Note: the PDK is modified. The flow below ran on IHP SG13G2 with a modified .lib file, in which the cells' delays, pin capacitances and power were randomly rescaled. The results are therefore not those of the original IHP SG13G2. The other PDK files (.lef, .gds, wire RC) are unchanged.

[src/rtl/fetch_pc_sequencer_pkg.sv]
// ----------------------------------------------------------------------------
// fetch_pc_sequencer_pkg
//   Shared definitions for the fetch PC sequencer:
//   - FSM state encodings (2-bit, legacy-compatible localparams)
//   - default reset vector and sequential PC step
//   - canonical NOP encoding (addi x0, x0, 0)
//   - next-PC mux select type and a word-alignment helper
// ----------------------------------------------------------------------------
package fetch_pc_sequencer_pkg;

  localparam logic [1:0] ST_IDLE = 2'd0;
  localparam logic [1:0] ST_REQ  = 2'd1;
  localparam logic [1:0] ST_HOLD = 2'd2;
  localparam logic [1:0] ST_KILL = 2'd3;

  localparam logic [31:0] DEF_RESET_VECTOR = 32'h0000_0000;
  localparam logic [31:0] DEF_PC_STEP      = 32'd4;
  localparam logic [31:0] NOP_INSN         = 32'h0000_0013;

  typedef enum logic [1:0] {
    PC_HOLD  = 2'd0,
    PC_SEQ   = 2'd1,
    PC_REDIR = 2'd2
  } pc_sel_e;

  // Instructions are word aligned; redirect targets drop their low two bits.
  function automatic logic [31:0] align_word(input logic [31:0] addr);
    return {addr[31:2], 2'b00};
  endfunction

endpackage

[src/rtl/fetch_pc_sequencer_pc_reg.sv]
// ----------------------------------------------------------------------------
// fetch_pc_reg
//   Program counter register with its next-PC mux.
//   Ports:
//     clk, rst_n   clock, asynchronous active-low reset (pc <= RESET_VECTOR)
//     sel          PC_HOLD keeps pc, PC_SEQ loads adder_sum,
//                  PC_REDIR loads redirect_pc with bits[1:0] cleared
//     adder_sum    sequential next PC from the external adder
//     redirect_pc  branch/jump target from execute
//     pc           current program counter
// ----------------------------------------------------------------------------
module fetch_pc_reg
  import fetch_pc_sequencer_pkg::*;
#(
  parameter logic [31:0] RESET_VECTOR = DEF_RESET_VECTOR
) (
  input  logic        clk,
  input  logic        rst_n,
  input  pc_sel_e     sel,
  input  logic [31:0] adder_sum,
  input  logic [31:0] redirect_pc,
  output logic [31:0] pc
);

  always_ff @(posedge clk or negedge rst_n) begin
    if (!rst_n) begin
      pc <= RESET_VECTOR;
    end else begin
      case (sel)
        PC_SEQ:   pc <= adder_sum;
        PC_REDIR: pc <= align_word(redirect_pc);
        default:  pc <= pc;
      endcase
    end
  end

endmodule

[src/rtl/fetch_pc_sequencer.sv]
// ----------------------------------------------------------------------------
// fetch_pc_sequencer
//   PC / instruction-fetch sequencer sitting around an external 32-bit adder.
//   One outstanding fetch at a time; each fetched word is held for decode
//   until accepted, then the next fetch is issued.
//   Ports:
//     clk, rst_n                 clock, asynchronous active-low reset
//     adder_in1/adder_in2        current PC and PC_STEP to the adder
//     adder_sum                  PC + PC_STEP from the adder (same cycle)
//     redirect_valid/redirect_pc branch/jump redirect from execute
//     stall                      hazard stall, blocks decode acceptance
//     imem_req/imem_addr         fetch request to instruction memory
//     imem_ack/imem_rdata        fetch completion and data
//     inst_valid/inst_out/inst_pc  instruction presented to decode
//     inst_ready                 decode ready (accept = valid & ready & !stall)
//     misalign_err               sticky: a redirect target was not word aligned
// ----------------------------------------------------------------------------
module fetch_pc_sequencer
  import fetch_pc_sequencer_pkg::*;
#(
  parameter logic [31:0] RESET_VECTOR = DEF_RESET_VECTOR,
  parameter logic [31:0] PC_STEP      = DEF_PC_STEP
) (
  input  logic        clk,
  input  logic        rst_n,
  output logic [31:0] adder_in1,
  output logic [31:0] adder_in2,
  input  logic [31:0] adder_sum,
  input  logic        redirect_valid,
  input  logic [31:0] redirect_pc,
  input  logic        stall,
  output logic        imem_req,
  output logic [31:0] imem_addr,
  input  logic        imem_ack,
  input  logic [31:0] imem_rdata,
  output logic        inst_valid,
  output logic [31:0] inst_out,
  output logic [31:0] inst_pc,
  input  logic        inst_ready,
  output logic        misalign_err
);

  logic [1:0]  state;
  logic [1:0]  state_nxt;
  logic [31:0] pc;
  logic [31:0] kill_pc;
  pc_sel_e     pc_sel;
  logic        capture;
  logic        accept;

  fetch_pc_reg #(
    .RESET_VECTOR (RESET_VECTOR)
  ) u_pc_reg (
    .clk         (clk),
    .rst_n       (rst_n),
    .sel         (pc_sel),
    .adder_sum   (adder_sum),
    .redirect_pc (redirect_pc),
    .pc          (pc)
  );

  assign adder_in1 = pc;
  assign adder_in2 = PC_STEP;

  assign accept = inst_valid && inst_ready && !stall;

  // A killed fetch keeps presenting the address it was issued with, so the
  // memory sees a stable request until it acks the stale access.
  assign imem_req  = (state == ST_REQ) || (state == ST_KILL);
  assign imem_addr = (state == ST_KILL) ? kill_pc : pc;

  always_comb begin
    state_nxt = state;
    pc_sel    = PC_HOLD;
    capture   = 1'b0;
    case (state)
      ST_IDLE: state_nxt = ST_REQ;
      ST_REQ: begin
        if (imem_ack) begin
          state_nxt = ST_HOLD;
          pc_sel    = PC_SEQ;
          capture   = 1'b1;
        end
      end
      ST_HOLD: begin
        if (accept) state_nxt = ST_REQ;
      end
      ST_KILL: begin
        if (imem_ack) state_nxt = ST_REQ;
      end
      default: state_nxt = ST_IDLE;
    endcase

    // Redirect overrides everything, including a same-cycle ack in REQ
    // (that data belongs to the wrong path and is dropped).
    if (redirect_valid) begin
      pc_sel  = PC_REDIR;
      capture = 1'b0;
      if (state == ST_KILL) begin
        state_nxt = imem_ack ? ST_REQ : ST_KILL;
      end else if ((state == ST_REQ) && !imem_ack) begin
        state_nxt = ST_KILL;
      end else begin
        state_nxt = ST_REQ;
      end
    end
  end

  // Stage boundary: FSM and stale-fetch address
  always_ff @(posedge clk or negedge rst_n) begin
    if (!rst_n) begin
      state   <= ST_IDLE;
      kill_pc <= RESET_VECTOR;
    end else begin
      state <= state_nxt;
      if (redirect_valid && (state == ST_REQ) && !imem_ack) begin
        kill_pc <= pc;
      end
    end
  end

  // Stage boundary: instruction presented to decode
  always_ff @(posedge clk or negedge rst_n) begin
    if (!rst_n) begin
      inst_valid <= 1'b0;
      inst_out   <= 32'h0;
      inst_pc    <= 32'h0;
    end else begin
      if (redirect_valid) begin
        inst_valid <= 1'b0;
      end else if (capture) begin
        inst_valid <= 1'b1;
      end else if (accept) begin
        inst_valid <= 1'b0;
      end
      if (capture) begin
        inst_out <= imem_rdata;
        inst_pc  <= pc;
      end
    end
  end

  always_ff @(posedge clk or negedge rst_n) begin
    if (!rst_n) begin
      misalign_err <= 1'b0;
    end else if (redirect_valid && (redirect_pc[1:0] != 2'b00)) begin
      misalign_err <= 1'b1;
    end
  end

endmodule

[config.mk]
export PLATFORM = ihp-sg13g2
export DESIGN_NAME = fetch_pc_sequencer
export DESIGN_NICKNAME = d
export VERILOG_FILES = /design/src/rtl/fetch_pc_sequencer_pkg.sv /design/src/rtl/fetch_pc_sequencer_pc_reg.sv /design/src/rtl/fetch_pc_sequencer.sv
export SDC_FILE = /design/constraint.sdc
export NUM_CORES = 1
export LEC_CHECK = 0
export BUFFER_PORTS_ARGS = -buffer_cell sg13g2_buf_1
export CAP_MARGIN = 20
export CORE_MARGIN = 30
export CORE_UTILIZATION = 40
export CTS_CLUSTER_DIAMETER = 40
export CTS_CLUSTER_SIZE = 4
export DETAILED_ROUTE_END_ITERATION = 8
export LIB_FILES = /design/modified/sg13g2_stdcell_typ_1p20V_25C.lib
export PLACE_DENSITY = 0.68
export SLEW_MARGIN = 10
export SYNTH_ARGS = -nofsm -noshare
export SYNTH_HDL_FRONTEND = slang
export SYNTH_SLANG_ARGS = --single-unit
[constraint.sdc]
create_clock -name clk -period 2.1 [get_ports clk]
set_input_delay 0.21 -clock clk [delete_from_list [all_inputs] [get_ports clk]]
set_output_delay 0.21 -clock clk [all_outputs]
set_load 0.02 [all_outputs]
[ihp-sg13g2_excerpts/config.mk]
# Excerpt of ihp-sg13g2/config.mk
# A value set with ?= is a default, which the design's own settings replace.
export DONT_USE_CELLS += \
sg13g2_lgcp_1 \
sg13g2_sighold \
sg13g2_slgcp_1 \
sg13g2_dfrbp_2
export IO_PLACER_V ?= Metal2
export IO_PLACER_H ?= Metal3
export MIN_ROUTING_LAYER    ?= Metal2
export MAX_ROUTING_LAYER    ?= Metal5
[ihp-sg13g2_excerpts/tech.lef]
# Excerpt of ihp-sg13g2/lef/sg13g2_tech.lef
LAYER Metal2
  TYPE ROUTING ;
  DIRECTION VERTICAL ;
  PITCH 0.48 ;
  WIDTH 0.20 ;
END Metal2
LAYER Metal3
  TYPE ROUTING ;
  DIRECTION HORIZONTAL ;
  PITCH 0.42 ;
  WIDTH 0.20 ;
END Metal3
LAYER Metal4
  TYPE ROUTING ;
  DIRECTION VERTICAL ;
  PITCH 0.48 ;
  WIDTH 0.20 ;
END Metal4
LAYER Metal5
  TYPE ROUTING ;
  DIRECTION HORIZONTAL ;
  PITCH 0.42 ;
  WIDTH 0.20 ;
END Metal5
# Excerpt of ihp-sg13g2/lef/sg13g2_stdcell.lef
SITE CoreSite
  CLASS CORE ;
  SIZE 0.48 BY 3.78 ;
END CoreSite
[ihp-sg13g2_excerpts/setRC.tcl]
# Excerpt of ihp-sg13g2/setRC.tcl
# Resistance in kohm and capacitance in pF, per um of wire. Final timing uses extracted values instead.
set_layer_rc -layer Metal2 -resistance 2.53519E-03 -capacitance 1.69121E-04
set_layer_rc -layer Metal3 -resistance 1.54329E-03 -capacitance 1.82832E-04
set_layer_rc -layer Metal4 -resistance 6.31424E-04 -capacitance 1.66454E-04
set_layer_rc -layer Metal5 -resistance 6.84051E-04 -capacitance 8.57431E-05
set_wire_rc -signal -resistance 2.07259E-03 -capacitance 1.73072E-04
set_wire_rc -clock -resistance 2.48603E-03 -capacitance 1.44812E-04
[ihp-sg13g2_excerpts/modified/cells.lib]
/* modified .lib: these are not the original PDK's values */
/* An excerpt, not the whole library; the values are the modified ones that the flow read. It holds,
   for a selection of cell families, the type with the most instances after synthesis of run 1. Some
   cells of the worst setup path after layout of run 1 are included. Delay tables are given for some
   arcs of that path, cut to the rows and columns near its slews and loads. Where several tables fit
   an arc's edges, the slowest sets its delay; tables that set no delay on this path are left out.
   Further tables are examples, with their first few index points only. Everything else is left out.
   */
/* /design/modified/sg13g2_stdcell_typ_1p20V_25C.lib (modified) */
library (sg13g2_stdcell_typ_1p20V_25C) {
  delay_model : table_lookup;
  capacitive_load_unit (1,pf);
  leakage_power_unit : "1pW";
  time_unit : "1ns";
  voltage_unit : "1V";
  nom_voltage : 1.2;
  power_lut_template (POWER_7x7ds1) {
    variable_1 : input_transition_time;
    variable_2 : total_output_net_capacitance;
  }
  lu_table_template (TIMING_DELAY_7x7ds1) {
    variable_1 : input_net_transition;
    variable_2 : total_output_net_capacitance;
  }
  power_lut_template (passive_POWER_7x1ds1) {
    variable_1 : input_transition_time;
  }
  cell (sg13g2_a21o_1) {
    area : 12.7008;
    cell_leakage_power : 123.471;
    pin (X) {
      direction : "output";
      function : "((A1*A2)+B1)";
      max_capacitance : 0.3;
      timing () {
        related_pin : "A1";
        timing_sense : positive_unate;
        timing_type : combinational;
        cell_rise (TIMING_DELAY_7x7ds1) {
          index_1 ("0.0186, 0.0966");
          index_2 ("0.001, 0.0234, 0.039");
          values ( \
            "0.109845, 0.205986, 0.265843", \
            "0.158634, 0.254944, 0.314773" \
          );
        }
      }
    }
    pin (A1) {
      direction : "input";
      capacitance : 0.002473;
      rise_capacitance : 0.00246608;
      fall_capacitance : 0.00247992;
    }
    pin (A2) {
      direction : "input";
      capacitance : 0.00255468;
      rise_capacitance : 0.00259476;
      fall_capacitance : 0.00251458;
    }
    pin (B1) {
      direction : "input";
      capacitance : 0.00239478;
      rise_capacitance : 0.00245332;
      fall_capacitance : 0.00233625;
    }
  }
  cell (sg13g2_buf_1) {
    area : 7.2576;
    cell_leakage_power : 84.9441;
    pin (X) {
      direction : "output";
      function : "A";
      max_capacitance : 0.3;
      timing () {
        related_pin : "A";
        timing_sense : positive_unate;
        timing_type : combinational;
        cell_rise (TIMING_DELAY_7x7ds1) {
          index_1 ("0.0186, 0.0966");
          index_2 ("0.0234, 0.039");
          values ( \
            "0.115315, 0.158891", \
            "0.149228, 0.192875" \
          );
        }
        cell_fall (TIMING_DELAY_7x7ds1) {
          index_1 ("0.0186, 0.0966, 0.174");
          index_2 ("0.001, 0.0234");
          values ( \
            "0.0526983, 0.107891", \
            "0.0854813, 0.142136", \
            "0.105421, 0.163464" \
          );
        }
      }
    }
    pin (A) {
      direction : "input";
      capacitance : 0.00242183;
      rise_capacitance : 0.00245322;
      fall_capacitance : 0.00239043;
    }
  }
  cell (sg13g2_dfrbpq_1) {
    area : 48.9888;
    cell_leakage_power : 265.468;
    pin (Q) {
      direction : "output";
      function : "IQ";
      max_capacitance : 0.3;
      timing () {
        related_pin : "CLK";
        timing_sense : non_unate;
        timing_type : rising_edge;
        cell_rise (TIMING_DELAY_7x7ds1) {
          index_1 ("0.0186, 0.0966, 0.174");
          index_2 ("0.0234, 0.039");
          values ( \
            "0.194969, 0.233087", \
            "0.228538, 0.266758", \
            "0.25102, 0.28923" \
          );
        }
      }
    }
    pin (CLK) {
      direction : "input";
      capacitance : 0.00293586;
      rise_capacitance : 0.00314751;
      fall_capacitance : 0.00268893;
      internal_power () {
        rise_power (passive_POWER_7x1ds1) {
          index_1 ("0.0186, 0.0966");
          values ( \
            "0.0140294, 0.0135388" \
          );
        }
      }
    }
    pin (D) {
      direction : "input";
      capacitance : 0.0015048;
      rise_capacitance : 0.0014941;
      fall_capacitance : 0.0015155;
    }
    pin (RESET_B) {
      direction : "input";
      capacitance : 0.00539186;
      rise_capacitance : 0.00540239;
      fall_capacitance : 0.00538308;
    }
    ff (IQ,IQN) {
      clear : "RESET_B'";
      clocked_on : "CLK";
      next_state : "D";
    }
  }
  cell (sg13g2_inv_1) {
    area : 5.4432;
    cell_leakage_power : 49.1425;
    pin (Y) {
      direction : "output";
      function : "!(A)";
      max_capacitance : 0.3;
      timing () {
        related_pin : "A";
        timing_sense : negative_unate;
        timing_type : combinational;
        cell_rise (TIMING_DELAY_7x7ds1) {
          index_1 ("0.0186, 0.0966");
          index_2 ("0.001, 0.0234");
          values ( \
            "0.0222099, 0.0916887", \
            "0.0430201, 0.137569" \
          );
        }
      }
    }
    pin (A) {
      direction : "input";
      capacitance : 0.00220794;
      rise_capacitance : 0.00224778;
      fall_capacitance : 0.0021681;
    }
  }
  cell (sg13g2_mux2_1) {
    area : 18.144;
    cell_leakage_power : 238.949;
    pin (X) {
      direction : "output";
      function : "(!S*A0)+(S*A1)";
      max_capacitance : 0.3;
      timing () {
        related_pin : "S";
        timing_sense : negative_unate;
        timing_type : combinational;
        when : "(A0 * !A1)";
        cell_rise (TIMING_DELAY_7x7ds1) {
          index_1 ("0.0186, 0.0966, 0.174");
          index_2 ("0.001, 0.0234");
          values ( \
            "0.134052, 0.214373", \
            "0.172681, 0.253122", \
            "0.196705, 0.277116" \
          );
        }
      }
      internal_power () {
        related_pin : "S";
        rise_power (POWER_7x7ds1) {
          index_1 ("0.0186, 0.0966");
          index_2 ("0.001, 0.0234");
          values ( \
            "0.00744295, 0.00775504", \
            "0.00736805, 0.00766432" \
          );
        }
      }
    }
    pin (A0) {
      direction : "input";
      capacitance : 0.00308641;
      rise_capacitance : 0.00313354;
      fall_capacitance : 0.00303927;
    }
    pin (A1) {
      direction : "input";
      capacitance : 0.00320192;
      rise_capacitance : 0.00324886;
      fall_capacitance : 0.00315498;
    }
    pin (S) {
      direction : "input";
      capacitance : 0.00560584;
      rise_capacitance : 0.00565721;
      fall_capacitance : 0.00555447;
    }
  }
  cell (sg13g2_nand2_1) {
    area : 7.2576;
    pin (Y) {
      direction : "output";
      function : "!(A*B)";
      max_capacitance : 0.3;
      timing () {
        related_pin : "A";
        timing_sense : negative_unate;
        timing_type : combinational;
        cell_fall (TIMING_DELAY_7x7ds1) {
          index_1 ("0.0186, 0.0966, 0.174");
          index_2 ("0.039, 0.0648");
          values ( \
            "0.216065, 0.337099", \
            "0.264704, 0.385922", \
            "0.310718, 0.43402" \
          );
        }
      }
    }
    pin (A) {
      direction : "input";
      capacitance : 0.00265506;
      rise_capacitance : 0.00269343;
      fall_capacitance : 0.00261668;
    }
    pin (B) {
      direction : "input";
      capacitance : 0.00273987;
      rise_capacitance : 0.00284835;
      fall_capacitance : 0.00263138;
    }
  }
  cell (sg13g2_nand3_1) {
    area : 9.072;
    cell_leakage_power : 54.9264;
    pin (Y) {
      direction : "output";
      function : "!(A*B*C)";
      max_capacitance : 0.3;
      internal_power () {
        related_pin : "C";
        rise_power (POWER_7x7ds1) {
          index_1 ("0.0186, 0.0966");
          index_2 ("0.001, 0.0234");
          values ( \
            "0.00183941, 0.00184873", \
            "0.00167336, 0.00176529" \
          );
        }
      }
    }
    pin (A) {
      direction : "input";
      capacitance : 0.00264939;
      rise_capacitance : 0.00268248;
      fall_capacitance : 0.0026163;
    }
    pin (B) {
      direction : "input";
      capacitance : 0.00276873;
      rise_capacitance : 0.00286572;
      fall_capacitance : 0.00267174;
    }
    pin (C) {
      direction : "input";
      capacitance : 0.00274084;
      rise_capacitance : 0.00285223;
      fall_capacitance : 0.00262944;
    }
  }
  cell (sg13g2_nor4_2) {
    area : 21.7728;
    cell_leakage_power : 109.744;
    pin (Y) {
      direction : "output";
      function : "!(A+B+C+D)";
      max_capacitance : 0.6;
      timing () {
        related_pin : "A";
        timing_sense : negative_unate;
        timing_type : combinational;
        cell_rise (TIMING_DELAY_7x7ds1) {
          index_1 ("0.0186, 0.0966, 0.174");
          index_2 ("0.001, 0.0468");
          values ( \
            "0.133445, 0.463337", \
            "0.163992, 0.494544", \
            "0.183977, 0.517985" \
          );
        }
      }
    }
    pin (A) {
      direction : "input";
      capacitance : 0.00627718;
      rise_capacitance : 0.00620466;
      fall_capacitance : 0.00634969;
    }
    pin (B) {
      direction : "input";
      capacitance : 0.0062317;
      rise_capacitance : 0.00621279;
      fall_capacitance : 0.00625061;
    }
    pin (C) {
      direction : "input";
      capacitance : 0.00618255;
      rise_capacitance : 0.00621316;
      fall_capacitance : 0.00615193;
    }
    pin (D) {
      direction : "input";
      capacitance : 0.00603203;
      rise_capacitance : 0.00623336;
      fall_capacitance : 0.00583069;
    }
  }
  cell (sg13g2_o21ai_1) {
    area : 9.072;
    cell_leakage_power : 83.5824;
    pin (Y) {
      direction : "output";
      function : "!((A1+A2)*B1)";
      max_capacitance : 0.3;
      timing () {
        related_pin : "A1";
        timing_sense : negative_unate;
        timing_type : combinational;
        cell_rise (TIMING_DELAY_7x7ds1) {
          index_1 ("0.0186, 0.0966, 0.174");
          index_2 ("0.001, 0.0234, 0.039");
          values ( \
            "0.0641678, 0.214682, 0.317745", \
            "0.0915344, 0.245791, 0.349125", \
            "0.109329, 0.272414, 0.376127" \
          );
        }
      }
    }
    pin (A1) {
      direction : "input";
      capacitance : 0.00259609;
      rise_capacitance : 0.00266742;
      fall_capacitance : 0.00252477;
    }
    pin (A2) {
      direction : "input";
      capacitance : 0.00257226;
      rise_capacitance : 0.00271621;
      fall_capacitance : 0.00242832;
    }
    pin (B1) {
      direction : "input";
      capacitance : 0.00247142;
      rise_capacitance : 0.00254071;
      fall_capacitance : 0.00240212;
    }
  }
  cell (sg13g2_or3_1) {
    area : 12.7008;
    cell_leakage_power : 80.4692;
    pin (X) {
      direction : "output";
      function : "(A+B+C)";
      max_capacitance : 0.3;
      timing () {
        related_pin : "A";
        timing_sense : positive_unate;
        timing_type : combinational;
        cell_rise (TIMING_DELAY_7x7ds1) {
          index_1 ("0.0186, 0.0966, 0.174");
          index_2 ("0.001, 0.0234, 0.039");
          values ( \
            "0.060683, 0.124265, 0.165353", \
            "0.0991155, 0.163068, 0.204118", \
            "0.125245, 0.190224, 0.231238" \
          );
        }
      }
    }
    pin (A) {
      direction : "input";
      capacitance : 0.00285365;
      rise_capacitance : 0.00286529;
      fall_capacitance : 0.00284203;
    }
    pin (B) {
      direction : "input";
      capacitance : 0.00278039;
      rise_capacitance : 0.00282082;
      fall_capacitance : 0.00273997;
    }
    pin (C) {
      direction : "input";
      capacitance : 0.00264339;
      rise_capacitance : 0.00274933;
      fall_capacitance : 0.00253746;
    }
  }
  cell (sg13g2_tiehi) {
    area : 7.2576;
    cell_leakage_power : 58.6468;
    pin (L_HI) {
      direction : "output";
      function : "1";
    }
  }
}
Results with the modified .lib:
## Word-level counts from Yosys, hierarchy flattened

Index checks and enable logic that the tools add are counted.

| operators by class | value |
|---|---|
| equality and inequality tests | 8 |
| muxes and demuxes | 19 |
| reductions and logical operators | 14 |

Operators with widths:

| operator | number |
|---|---|
| one-hot mux 32 bit (2 select lines) | 1 |
| two-way mux 32 bit | 1 |
| two-way mux 2 bit | 9 |
| inequality test 3 bit, second input constant | 3 |
| one-hot mux 2 bit (4 select lines) | 1 |
| two-way mux 1 bit | 7 |
| equality test 2 bit, second input constant | 3 |
| logical AND 1 bit | 6 |
| equality test 2 x 1 -> 1 bit, second input constant | 2 |
| nonzero test 2 bit | 2 |
| AND reduction 3 bit | 1 |
| nonzero test 3 bit | 1 |
| logical NOT 1 bit | 2 |
| logical NOT 2 bit | 1 |
| logical OR 1 bit | 1 |

| word-level totals | value |
|---|---|
| flip-flop bits (word level) | 132 |
| bits of input ports | 102 |
| output and inout port bits | 163 |
| logic and storage cells | 48 |

## Longest topological paths before layout

Gate-level depths: netlist of run 1.

| logic depth | value |
|---|---|
| depth in word-level cells | 5 |
| mapped depth | 7 |
| mapped depth without buffers | 3 |

## Cells and area by module

A second synthesis of run 1 with hierarchy kept.

| unflattened totals | value |
|---|---|
| cell total of the unflattened synthesis | 434 |
| area, all modules | 11510.5 µm² |

Modules (own cells, without submodules):

| module | times used | cells an instance | area an instance (µm²) | sequential area each (µm²) |
|---|---|---|---|---|
| fetch_pc_sequencer | 1 | 295 | 7858.1 | 4898.9 |
| fetch_pc_reg | 1 | 139 | 3652.4 | 1567.6 |

## Worst setup path after synthesis of run 1

OpenSTA, ideal clock, no wires.

| timing path | value |
|---|---|
| path kind | input port to flip-flop |
| start | input redirect_valid |
| end | register kill_pc[10] |
| library setup time | 109 ps |
| arrival | 1085 ps |
| required time | 1991 ps |
| setup slack | 906 ps |
| stages | 5 |
| path buffers | 2 |
| cells stage by stage | buf_8 inv_4 nor4_2 buf_8 mux2_1 |

| on the way | value |
|---|---|
| word-level cells in the longest chain between the ends | 2 |

Ends and longest elaborated chain:

| what | RTL line | source |
|---|---|---|
| start, declared | fetch_pc_sequencer.sv:29 | `input logic redirect_valid,` |
| logical AND 1 bit (2 in a row) | fetch_pc_sequencer.sv:116 | `if (redirect_valid && (state == ST_REQ) && !imem_ack) begin` |
| end signal, assigned | fetch_pc_sequencer.sv:117 | `kill_pc <= pc;` |
| end, declared | fetch_pc_sequencer.sv:46 | `logic [31:0] kill_pc;` |

No other way between the ends.
A chain may end at the register's enable or synchronous reset.

## Worst setup path in the final report of run 1

| timing path | value |
|---|---|
| start | register state[1] |
| end | output imem_addr[19] |

| on the way | value |
|---|---|
| word-level cells in the longest chain between the ends | 2 |

Ends and longest elaborated chain:

| what | RTL line | source |
|---|---|---|
| start, declared | fetch_pc_sequencer.sv:43 | `logic [1:0] state;` |
| start signal, assigned | fetch_pc_sequencer.sv:115 | `state <= state_nxt;` |
| equality test 2 bit | fetch_pc_sequencer.sv:70 | `assign imem_addr = (state == ST_KILL) ? kill_pc : pc;` |
| two-way mux 32 bit | fetch_pc_sequencer.sv:70 |  |
| end, declared | fetch_pc_sequencer.sv:33 | `output logic [31:0] imem_addr,` |

No other way between the ends.

## Use of the excerpt's cells after synthesis of run 1

Cells by type:

| library cell | number | area of all instances (µm²) |
|---|---|---|
| dfrbpq_1 | 132 | 6466.5 |
| mux2_1 | 128 | 2322.4 |
| nand3_1 | 65 | 589.7 |
| buf_1 | 52 | 377.4 |
| nand2_1 | 32 | 232.2 |
| o21ai_1 | 4 | 36.3 |
| inv_1 | 4 | 21.8 |
| nor4_2 | 1 | 21.8 |
| a21o_1 | 1 | 12.7 |
| or3_1 | 1 | 12.7 |
| tiehi | 1 | 7.3 |
| types not in the excerpt (9) | 51 | 680.4 |
| all cells | 472 | 10781.2 |

## Slew, load and delay along the final worst setup path of run 1

Loads are pin plus wire capacitance. Wire resistance can move a delay away from a plain table lookup.

| start of the path | value |
|---|---|
| path kind | flip-flop to output port |
| clock arrival at the launching flip-flop | 0.3718 ns |

Arcs:

| library cell | pins | edges | input wire delay (ns) | input transition (ns) | fanout | load (pF) | cell delay (ns) | output arrival (ns) |
|---|---|---|---|---|---|---|---|---|
| dfrbpq_1 | CLK to Q | rise to rise | 0.0000 | 0.0225 | 6 | 0.0306 | 0.2141 | 0.5859 |
| nand2_1 | A to Y | rise to fall | 0.0005 | 0.1143 | 7 | 0.0513 | 0.3328 | 0.9192 |
| buf_4 | A to X | fall to fall | 0.0004 | 0.3403 | 7 | 0.0549 | 0.2021 | 1.1218 |
| buf_1 | A to X | fall to fall | 0.0016 | 0.0655 | 3 | 0.0199 | 0.1197 | 1.2431 |
| mux2_1 | S to X | fall to rise | 0.0001 | 0.0702 | 1 | 0.0062 | 0.1784 | 1.4215 |
| buf_1 | A to X | rise to rise | 0.0001 | 0.0522 | 1 | 0.0310 | 0.1507 | 1.5723 |

| end of the path | value |
|---|---|
| arrival | 1.5733 ns |
| required time | 1.8900 ns |
| setup slack | 0.3167 ns |

Results with the modified .lib:
==> impl_metrics.py, run 1 <==
metrics = {
    "layout": {
        "stdcell_count": 797,
        "antenna_cells": 0,
        "drive_gt1_frac": 0.0765,
        "finish.net_count": 897,
        "post-route-util": 0.534,
        "syn2layout_area_growth_pct": 31.8,
    },
    "sta": {
        "finalCriticalPeriod_ps": 1780,
        "drv_fanout": 1,
        "worstMarginPinSlew_ps": 344,
        "drv_slew": 0,
        "slew_headroom": 0.863,
        "finalClockSkew_ps": 6.05,
        "tns_ps": 0,
        "clock.fmax_mhz": 561,
        "period_share": 0.849,
        "hold_violations": 0,
        "setup_viol": 0,
        "rsz0062_at_grt": "false",
    },
    "clocking": {
        "cts_resized": 0,
        "cts_htree_levels": 5,
        "clk_pin_slew_worst_paths_ps": 20,
        "postCtsSetupBuffers": 0,
        "cts_buffer_depth": 3,
        "cts_tree": "built",
        "cts.sink_count": 132,
        "cts_inserted_buffers": 49,
        "clk_latency_ps": 380,
        "cts.root.buffer_cell": "buf_8",
    },
    "critical_path": {
        "path_common_cell": "buf_1",
        "worstSetupStartpoint": "state[1]",
        "endpoint_kind": "output port",
        "startpoint_type": "flop",
        "crit_family": "buffers and inverters",
        "cpMaxStageDelayCell": "nand2_1",
        "crit_type": "reg -> out",
        "rr_endpoint": "inst_out[28]",
        "rr_startpoint": "state[1]",
        "cp_num_buf_inv": 3,
        "reg2reg_setup_slack_ps": 480,
        "r2r_cells": 5,
        "worst_path_largest_cell_delay_ps": 330,
        "cp_data_arrival_time_ps": 1570,
        "cp_cell_sequence": "nand2_1 > buf_4 > buf_1 > mux2_1 > buf_1",
        "required_ps": 1890,
        "cp_max_fo": 7,
    },
    "synth": {
        "synth_cell_types": 20,
        "avgSynthCellArea_um2": 22.8,
        "synth_area_leaders": "dfrbpq_1 60%, mux2_1 22%, nand3_1 5.5%",
        "seq_area_frac_synth": 0.600,
        "synth_cells": 472,
        "ys_top_cells_by_count": "132 x dfrbpq_1, 128 x mux2_1, 65 x nand3_1, 52 x buf_1, 32 x nand2_1",
        "syn_area_mm2": 0.0108,
        "yosysTopAreaCell": "dfrbpq_1",
        "synth_top_flop_cell": "dfrbpq_1",
        "synth_top_area_frac": 0.600,
        "ys.warnings.count": 1,
        "synth.most_common_cell": "dfrbpq_1",
        "ys_seq_elements": 132,
    },
    "job": {
        "max-cap-violations": 0,
    },
    "place": {
        "dp.final_hpwl_um": 23800,
        "globalplace.congestion": 0.623,
        "dp.cells": 742,
        "portBuffers": 232,
    },
    "hold_path": {
        "holdPathStages": 2,
        "hold_class": "in -> reg",
        "worst_hold_path.endpoint": "inst_out[8]",
        "min-delay-start": "imem_rdata[8]",
    },
    "detailed_routing": {
        "remaining_drc_errors": 0,
        "dr.pass1.iters": 4,
        "ant_nets": 0,
        "num_vias": 4681,
        "drt_wl_total_um": 28900,
        "drt_iter0_markers": 182,
        "post_drt_wl_per_cell_um": 36.3,
        "avgViaCountPerCell": 5.87,
    },
    "floorplan": {
        "tap_cells": 0,
        "rows": 43,
        "io_pins": 265,
        "fp.coreArea_mm2": 0.0266,
        "die-area_mm2": 0.0503,
        "die_w_um": 224,
        "initial_core_util": 0.405,
        "die_height_um": 224,
    },
    "grt": {
        "track_usage": 0.0756,
        "antenna_found_initial": 0,
        "grt_pass1_wl_um": 42000,
        "grt_max_degree": 17,
        "overflow": 0,
        "first_global_vias": 5115,
    },
    "run_status": {
        "status": "finished with violations",
        "violations": "max-fanout violations",
    },
    "power_and_ir_drop": {
        "power_uw": 11200,
        "leakage_uw": 0.836,
        "p_per_area_mw_per_mm2": 791,
        "vdd_drop_max_mv": 7.65,
    },
}
==> cell families after synthesis <==
logic type / after synthesis / share of synthesized area
compound gates: 5 / 0.00454
buf+inv: 70 / 0.0584
flops: 132 / 0.600
mux: 128 / 0.215
other cells: 2 / 0.00135
simple gates: 135 / 0.120
==> report_power, final <==
part           internal [µW]  switching, µW
clock network           2750            958
registers               5530            301
logic                    720            985
total                   9000           2240
==> what timing repair did <==
action,in CTS,in global routing
hold endpoints to repair,2,0
setup endpoints to repair,0,0
hold buffers,2,0
==> layout by cell type (no fill, tap or decap), drive strengths merged, types with 2 or more instances in the layout <==
cell type | netlist | final
nand3 | 65 | 65
tielo | 1 | 31
buf | 65 | 358
nand3b | 31 | 31
o21ai | 4 | 4
dfrbpq | 132 | 132
nand2 | 32 | 32
dlygate4sd3 | 0 | 2
inv | 5 | 5
nand2b | 2 | 2
mux2 | 128 | 128
==> layout make-up <==
class | instances | area [µm²]
repair buffers | 307 | 2270
multi-input cells | 268 | 3670
flip-flops and latches | 132 | 6470
clock buffers | 53 | 1540
tie cells | 32 | 232
inverters | 5 | 32.7
fillers | 1402 | 12400
==> metal layers <==
| metal | track usage | share of wire | wire (µm) |
|---|---|---|---|
| Metal2 | 0.169 | 0.48 | 13800 |
| Metal3 | 0.134 | 0.50 | 14600 |
| Metal4 | 0.00231 | 0.020 | 570 |
| Metal5 | 0 | 0 | 0 |
==> through the flow <==
step	hold WS, ps	cell area (µm²)	setup WS (ps)
2_1_floorplan	293	11000	906
3_3_place_gp	262	12600	525
3_5_place_dp	269	12600	382
4_1_cts	3.65	14200	276
5_1_grt	2.37	14200	190
6_report	29.8	14200	317
==> state kept, by name (all words and copies together) (netlist names) <==
name / count
state: 2
kill_pc: 32
u_pc_reg.pc: 32
inst_pc: 32
inst_out: 32
misalign_err: 1
inst_valid: 1
==> worst max path at each step <==
stage | to | slack [ps] | cells past startpoint
global route | imem_addr[19] | 190 | 5
CTS | imem_addr[19] | 280 | 5
finish | imem_addr[19] | 320 | 5
global placement | inst_out[29] | 530 | 6
floorplan | kill_pc[10] | 910 | 5
detailed placement | inst_out[29] | 380 | 6
(Power assumes the default switching activity.)
==> run 2, diff against run 1 <==
- PLACE_DENSITY: 0.68 -> 0.71
- clock period: 2.1 -> 1.4 ns (I/O delays scaled with it)
Results with the modified .lib:
==> run 2 against run 1 <==
Net effect:
- the run still ends with max-fanout violations unresolved
- register-to-register slack lost 330 ps
- cell area grew 13%
- sequential power grew 50%
==> impl_metrics.py, run 2 (synthesized netlist as in run 1, its figures left out) <==
metrics = {
    "place": {
        "portBuffers": 232,
        "dp.final_hpwl_um": 24100,
        "place_area_mm2": 0.0127,
        "globalplace.congestion": 0.619,
    },
    "layout": {
        "nFillCells": 1243,
        "antenna_cells": 0,
        "layout_common_cells": "265 x buf_1, 130 x dfrbpq_1, 128 x mux2_1, 94 x dlygate4sd3_1, 65 x nand3_1",
        "drive_gt1_frac": 0.119,
        "layout_commonest_cell": "buf_1",
        "final_area_mm2": 0.0160,
        "syn2layout_area_growth_pct": 48.3,
        "finish.net_count": 997,
    },
    "detailed_routing": {
        "avgViaCountPerCell": 5.85,
        "drt_wl_total_um": 33200,
        "metal4WireLength_um": 1350,
        "post_drt_wl_per_cell_um": 37.0,
        "num_vias": 5244,
        "metal2_length_um": 16800,
        "ant_nets": 0,
        "drt_iter0_markers": 331,
        "remaining_drc_errors": 0,
        "dr_wl_metal3_um": 15000,
        "dr.pass1.iters": 4,
    },
    "power_and_ir_drop": {
        "combPwrFrac": 0.171,
        "power_uw": 17300,
        "p_clk_frac": 0.322,
        "p_int_uw": 13800,
        "p_seq_frac": 0.507,
        "leakage_uw": 0.760,
        "p_sw_frac": 0.200,
        "switchingPower_uw": 3460,
        "p_per_area_mw_per_mm2": 1080,
        "vdd_drop_max_mv": 23.9,
    },
    "grt": {
        "first_global_vias": 5516,
        "grt_pass1_wl_um": 46800,
        "antenna_found_initial": 0,
        "overflow": 0,
        "grt_max_degree": 17,
        "track_usage": 0.0849,
    },
    "run_status": {
        "status": "finished with violations",
        "violations": "max-fanout violations",
    },
    "clocking": {
        "cts.root.buffer_cell": "buf_8",
        "cts.sink_count": 132,
        "cts_htree_levels": 5,
        "cts_tree": "built",
        "cts_buffer_depth": 3,
        "clk_pin_slew_worst_paths_ps": 20,
        "clk_latency_ps": 380,
        "cts_inserted_buffers": 49,
    },
    "sta": {
        "drv_slew": 0,
        "slew_headroom": 0.887,
        "finalCriticalPeriod_ps": 1310,
        "finalClockSkew_ps": 15.0,
        "hold_violations": 0,
        "worstMarginPinSlew_ps": 282,
        "period_share": 0.933,
        "tns_ps": 0,
        "clock.fmax_mhz": 766,
        "drv_fanout": 1,
        "setup_viol": 0,
    },
    "critical_path": {
        "rr_startpoint": "state[1]",
        "crit_type": "reg -> out",
        "cpMaxStageDelayCell": "dfrbpq_2",
        "cp_data_arrival_time_ps": 1170,
        "path_common_cell": "buf_8",
        "endpoint_kind": "output port",
        "r2r_cells": 7,
        "reg2reg_setup_slack_ps": 150,
        "rr_endpoint": "u_pc_reg.pc[15]",
        "required_ps": 1260,
        "worst_path_largest_cell_delay_ps": 180,
        "cp_max_fo": 8,
        "startpoint_type": "flop",
        "cp_cell_sequence": "nand2_2 > buf_8 > buf_8 > mux2_1 > buf_2",
    },
    "floorplan": {
        "die-area_mm2": 0.0503,
        "rows": 43,
        "die_w_um": 224,
        "tap_cells": 0,
        "fp.coreArea_mm2": 0.0266,
        "initial_core_util": 0.405,
        "io_pins": 265,
        "die_height_um": 224,
    },
    "hold_path": {
        "min-delay-start": "adder_sum[22]",
        "hold_class": "in -> reg",
        "holdPathStages": 3,
        "worst_hold_path.endpoint": "u_pc_reg.pc[22]",
    },
    "job": {
        "max-cap-violations": 0,
    },
}
run 2: layout make-up:
cell class	count	area, µm²	share of cell area
repair buffers	407	4040	0.253
multi-input cells	268	3670	0.230
flip-flops and latches	132	6470	0.405
inverters	5	32.7	0.00204
tie cells	32	232	0.0145
clock buffers	53	1540	0.0963
run 2: worst max path at each step:
stage	startpoint	to	slack, ps
after CTS	state[1]	imem_addr[14]	-4
after global routing	state[1]	imem_addr[6]	-2
after global placement	imem_ack	inst_out[1]	130
after detailed placement	imem_ack	inst_out[2]	70
after floorplan	state[0]	kill_pc[10]	210
final	state[1]	imem_addr[14]	90
run 2: repair_timing:
item	CTS	global route
setup buffers	0	6
hold endpoints to repair	65	2
pin swaps	0	1
setup endpoints to repair	22	48
resized for setup	18	20
hold buffers	92	2
run 2: per-stage QoR:
step | setup WS, ps | utilization | instances | hold slack (ps)
5_1_grt | -2.03 | 0.601 | 897 | 27.2
4_1_cts | -3.57 | 0.596 | 889 | 2.70
3_3_place_gp | 132 | 0.479 | 744 | 260
6_report | 94.3 | 0.601 | 897 | 22.0
3_5_place_dp | 73.2 | 0.479 | 744 | 275
2_1_floorplan | 213 | - | 502 | 225
run 2: power by group through the flow:
| stage | clock (µW) | sequential [µW] | combinational, µW |
|---|---|---|---|
| floorplan | 0 | 9090 | 1110 |
| global placement | 0 | 8740 | 2570 |
| detailed placement | 0 | 8790 | 2620 |
| CTS | 5590 | 8750 | 2880 |
| global route | 5790 | 8840 | 3170 |
| finish | 5560 | 8750 | 2960 |
run 2: per-layer routing:
layer   global-route usage  up-vias  part of all wire
Metal5                   0        -          0.000030
Metal4             0.00359        2             0.041
Metal3               0.136      159              0.45
Metal2               0.208     2524              0.51
Metal1                   -     2559                 -
run 2: critical path: cells and delay by family (launching register included):
| kind | cells | cell delay (ps) |
|---|---|---|
| AND/OR/NAND/NOR | 1 | 100 |
| multiplexers | 1 | 170 |
| flip-flops | 1 | 180 |
| buffers and inverters | 3 | 330 |
==> run 3, diff against run 2 <==
- GPL_TIMING_DRIVEN: not set -> 0
Results with the modified .lib:
==> run 3 against run 2 <==
Net effect:
- clock power up 0.7%
- sequential share of layout area down 1.1 points
- sequential power about the same
- critical path type unchanged
- the run ends with negative hold slack, max-fanout violations unresolved
- global-route usage up 0.48 points
- worst hold slack worse by 22 ps
- highest routed layer is now Metal4
- combinational power up 3%
==> impl_metrics.py, run 3 (synthesized netlist as in run 1, its figures left out) <==
metrics = {
    "critical_path": {
        "endpoint_kind": "output port",
        "required_ps": 1260,
        "r2r_cells": 8,
        "worst_path_largest_cell_delay_ps": 180,
        "cpMaxStageDelayCell": "dfrbpq_2",
        "startpoint_type": "flop",
        "crit_type": "reg -> out",
        "reg2reg_setup_slack_ps": 50,
        "rr_startpoint": "state[1]",
        "cp_cell_sequence": "nand2_2 > buf_2 > buf_8 > buf_16 > mux2_1 > buf_2",
        "rr_endpoint": "u_pc_reg.pc[7]",
        "cp_data_arrival_time_ps": 1230,
        "path_common_cell": "buf_2",
        "cp_max_fo": 8,
    },
    "layout": {
        "multi_input_area_mm2": 0.00367,
        "layout_commonest_cell": "buf_1",
        "post-route-util": 0.618,
        "drive_gt1_frac": 0.113,
        "stdcell_count": 943,
        "antenna_cells": 0,
        "seqCellArea_mm2": 0.00647,
        "layout_common_cells": "312 x buf_1, 130 x dfrbpq_1, 128 x mux2_1, 93 x dlygate4sd3_1, 65 x nand3_1",
        "finish.net_count": 1043,
        "nFillCells": 1230,
        "final_area_mm2": 0.0164,
        "syn2layout_area_growth_pct": 52.6,
    },
    "run_status": {
        "violations": "negative hold slack, max-fanout violations",
        "status": "finished with violations",
    },
    "grt": {
        "antenna_found_initial": 0,
        "first_global_vias": 5751,
        "grt_pass1_wl_um": 49200,
        "overflow": 0,
        "grt_max_degree": 17,
        "track_usage": 0.0898,
    },
    "detailed_routing": {
        "drt_iter0_markers": 325,
        "num_vias": 5384,
        "post_drt_wl_per_cell_um": 36.7,
        "dr.pass1.iters": 4,
        "ant_nets": 0,
        "avgViaCountPerCell": 5.71,
        "drt_wl_total_um": 34600,
        "remaining_drc_errors": 0,
    },
    "floorplan": {
        "initial_core_util": 0.405,
        "die_w_um": 224,
        "tap_cells": 0,
        "die_height_um": 224,
        "die-area_mm2": 0.0503,
        "io_pins": 265,
        "fp.coreArea_mm2": 0.0266,
        "rows": 43,
    },
    "sta": {
        "drv_slew": 0,
        "drv_fanout": 1,
        "hold_violations": 1,
        "hold-worst-slack_ps": -0.186,
        "finalClockSkew_ps": 22.1,
        "slew_headroom": 0.895,
        "rsz0062_at_grt": "true",
        "clock.fmax_mhz": 731,
        "setup_viol": 0,
        "period_share": 0.977,
        "worstMarginPinSlew_ps": 263,
        "finalCriticalPeriod_ps": 1370,
    },
    "hold_path": {
        "worst_hold_path.endpoint": "u_pc_reg.pc[23]",
        "holdPathStages": 3,
        "hold_class": "in -> reg",
        "min-delay-start": "adder_sum[23]",
    },
    "clocking": {
        "cts_buffer_depth": 3,
        "clk_latency_ps": 390,
        "cts_tree": "built",
        "clk_pin_slew_worst_paths_ps": 30,
        "cts_inserted_buffers": 49,
        "cts.sink_count": 132,
        "cts.root.buffer_cell": "buf_8",
        "cts_htree_levels": 5,
    },
    "place": {
        "portBuffers": 231,
        "place_area_mm2": 0.0131,
        "dp.cells": 787,
        "dp.final_hpwl_um": 25200,
        "globalplace.congestion": 0.608,
    },
    "power_and_ir_drop": {
        "leakage_uw": 0.737,
        "vdd_drop_max_mv": 19.6,
        "p_per_area_mw_per_mm2": 1060,
    },
    "job": {
        "max-cap-violations": 0,
    },
}
## run 3: changes by cell type in the layout (fill, tap and decap cells not counted)
| cell | change |
|---|---|
| buf_2 | -4 |
| buf_1 | +47 |
| buf_8 | +9 |
| dlygate4sd3_1 | -1 |
| buf_4 | -6 |
| buf_16 | +1 |
## run 3: stage by stage
step                TNS (ps)  total power [µW]  hold slack, ps  setup WS [ps]
floorplan                  0             10200             225            213
global placement     -282540             11400             261          -2180
detailed placement    -37870             11400             280           -651
CTS                        0             17300            7.30           2.93
global route            -161             18000            1.12          -31.9
finish                     0             17400          -0.186           31.6
## run 3: layout make-up
cell class | instances | share of cell area
timing repair buffer | 389 | 0.236
sequential | 132 | 0.393
clock buffer | 53 | 0.0937
multi-input combinational | 268 | 0.223
tie | 32 | 0.0141
buffer | 64 | 0.0371
inverter | 5 | 0.00199
## run 3: layer usage
layer	GRT usage	wire length [µm]	share of wire
Metal5	0	0	0
Metal4	0.00299	878	0.025
Metal3	0.151	16400	0.47
Metal2	0.212	17300	0.50
## run 3: power by group
group	switching (µW)	total (µW)	internal, µW
sequential	449	8740	8290
clock	1470	5600	4130
combinational	1590	3060	1470
total	3510	17400	13900
## run 3: worst max-delay path by stage
stage | from | endpoint | depth (start not counted)
after floorplan | state[0] | kill_pc[10] | 4
after global placement | rst_n | inst_out[12] | 1
after detailed placement | redirect_valid | inst_pc[18] | 11
after CTS | state[0] | imem_addr[20] | 6
after global routing | state[0] | imem_addr[19] | 6
final | state[0] | imem_addr[15] | 6
## run 3: what timing repair did
| item | in CTS | in global routing |
|---|---|---|
| setup buffers | 10 | 1 |
| hold endpoints to repair | 65 | 0 |
| pin swaps | 3 | 1 |
| endpoints found under the setup margin | 108 | 39 |
| hold buffers | 93 | 0 |
| resized for setup | 35 | 20 |
## run 3: worst max-delay path: cells and delay by family, from the launching register on
family | cells | cell delay [ps]
buffers and inverters | 4 | 400
flip-flops | 1 | 180
multiplexers | 1 | 160
AND/OR/NAND/NOR | 1 | 120
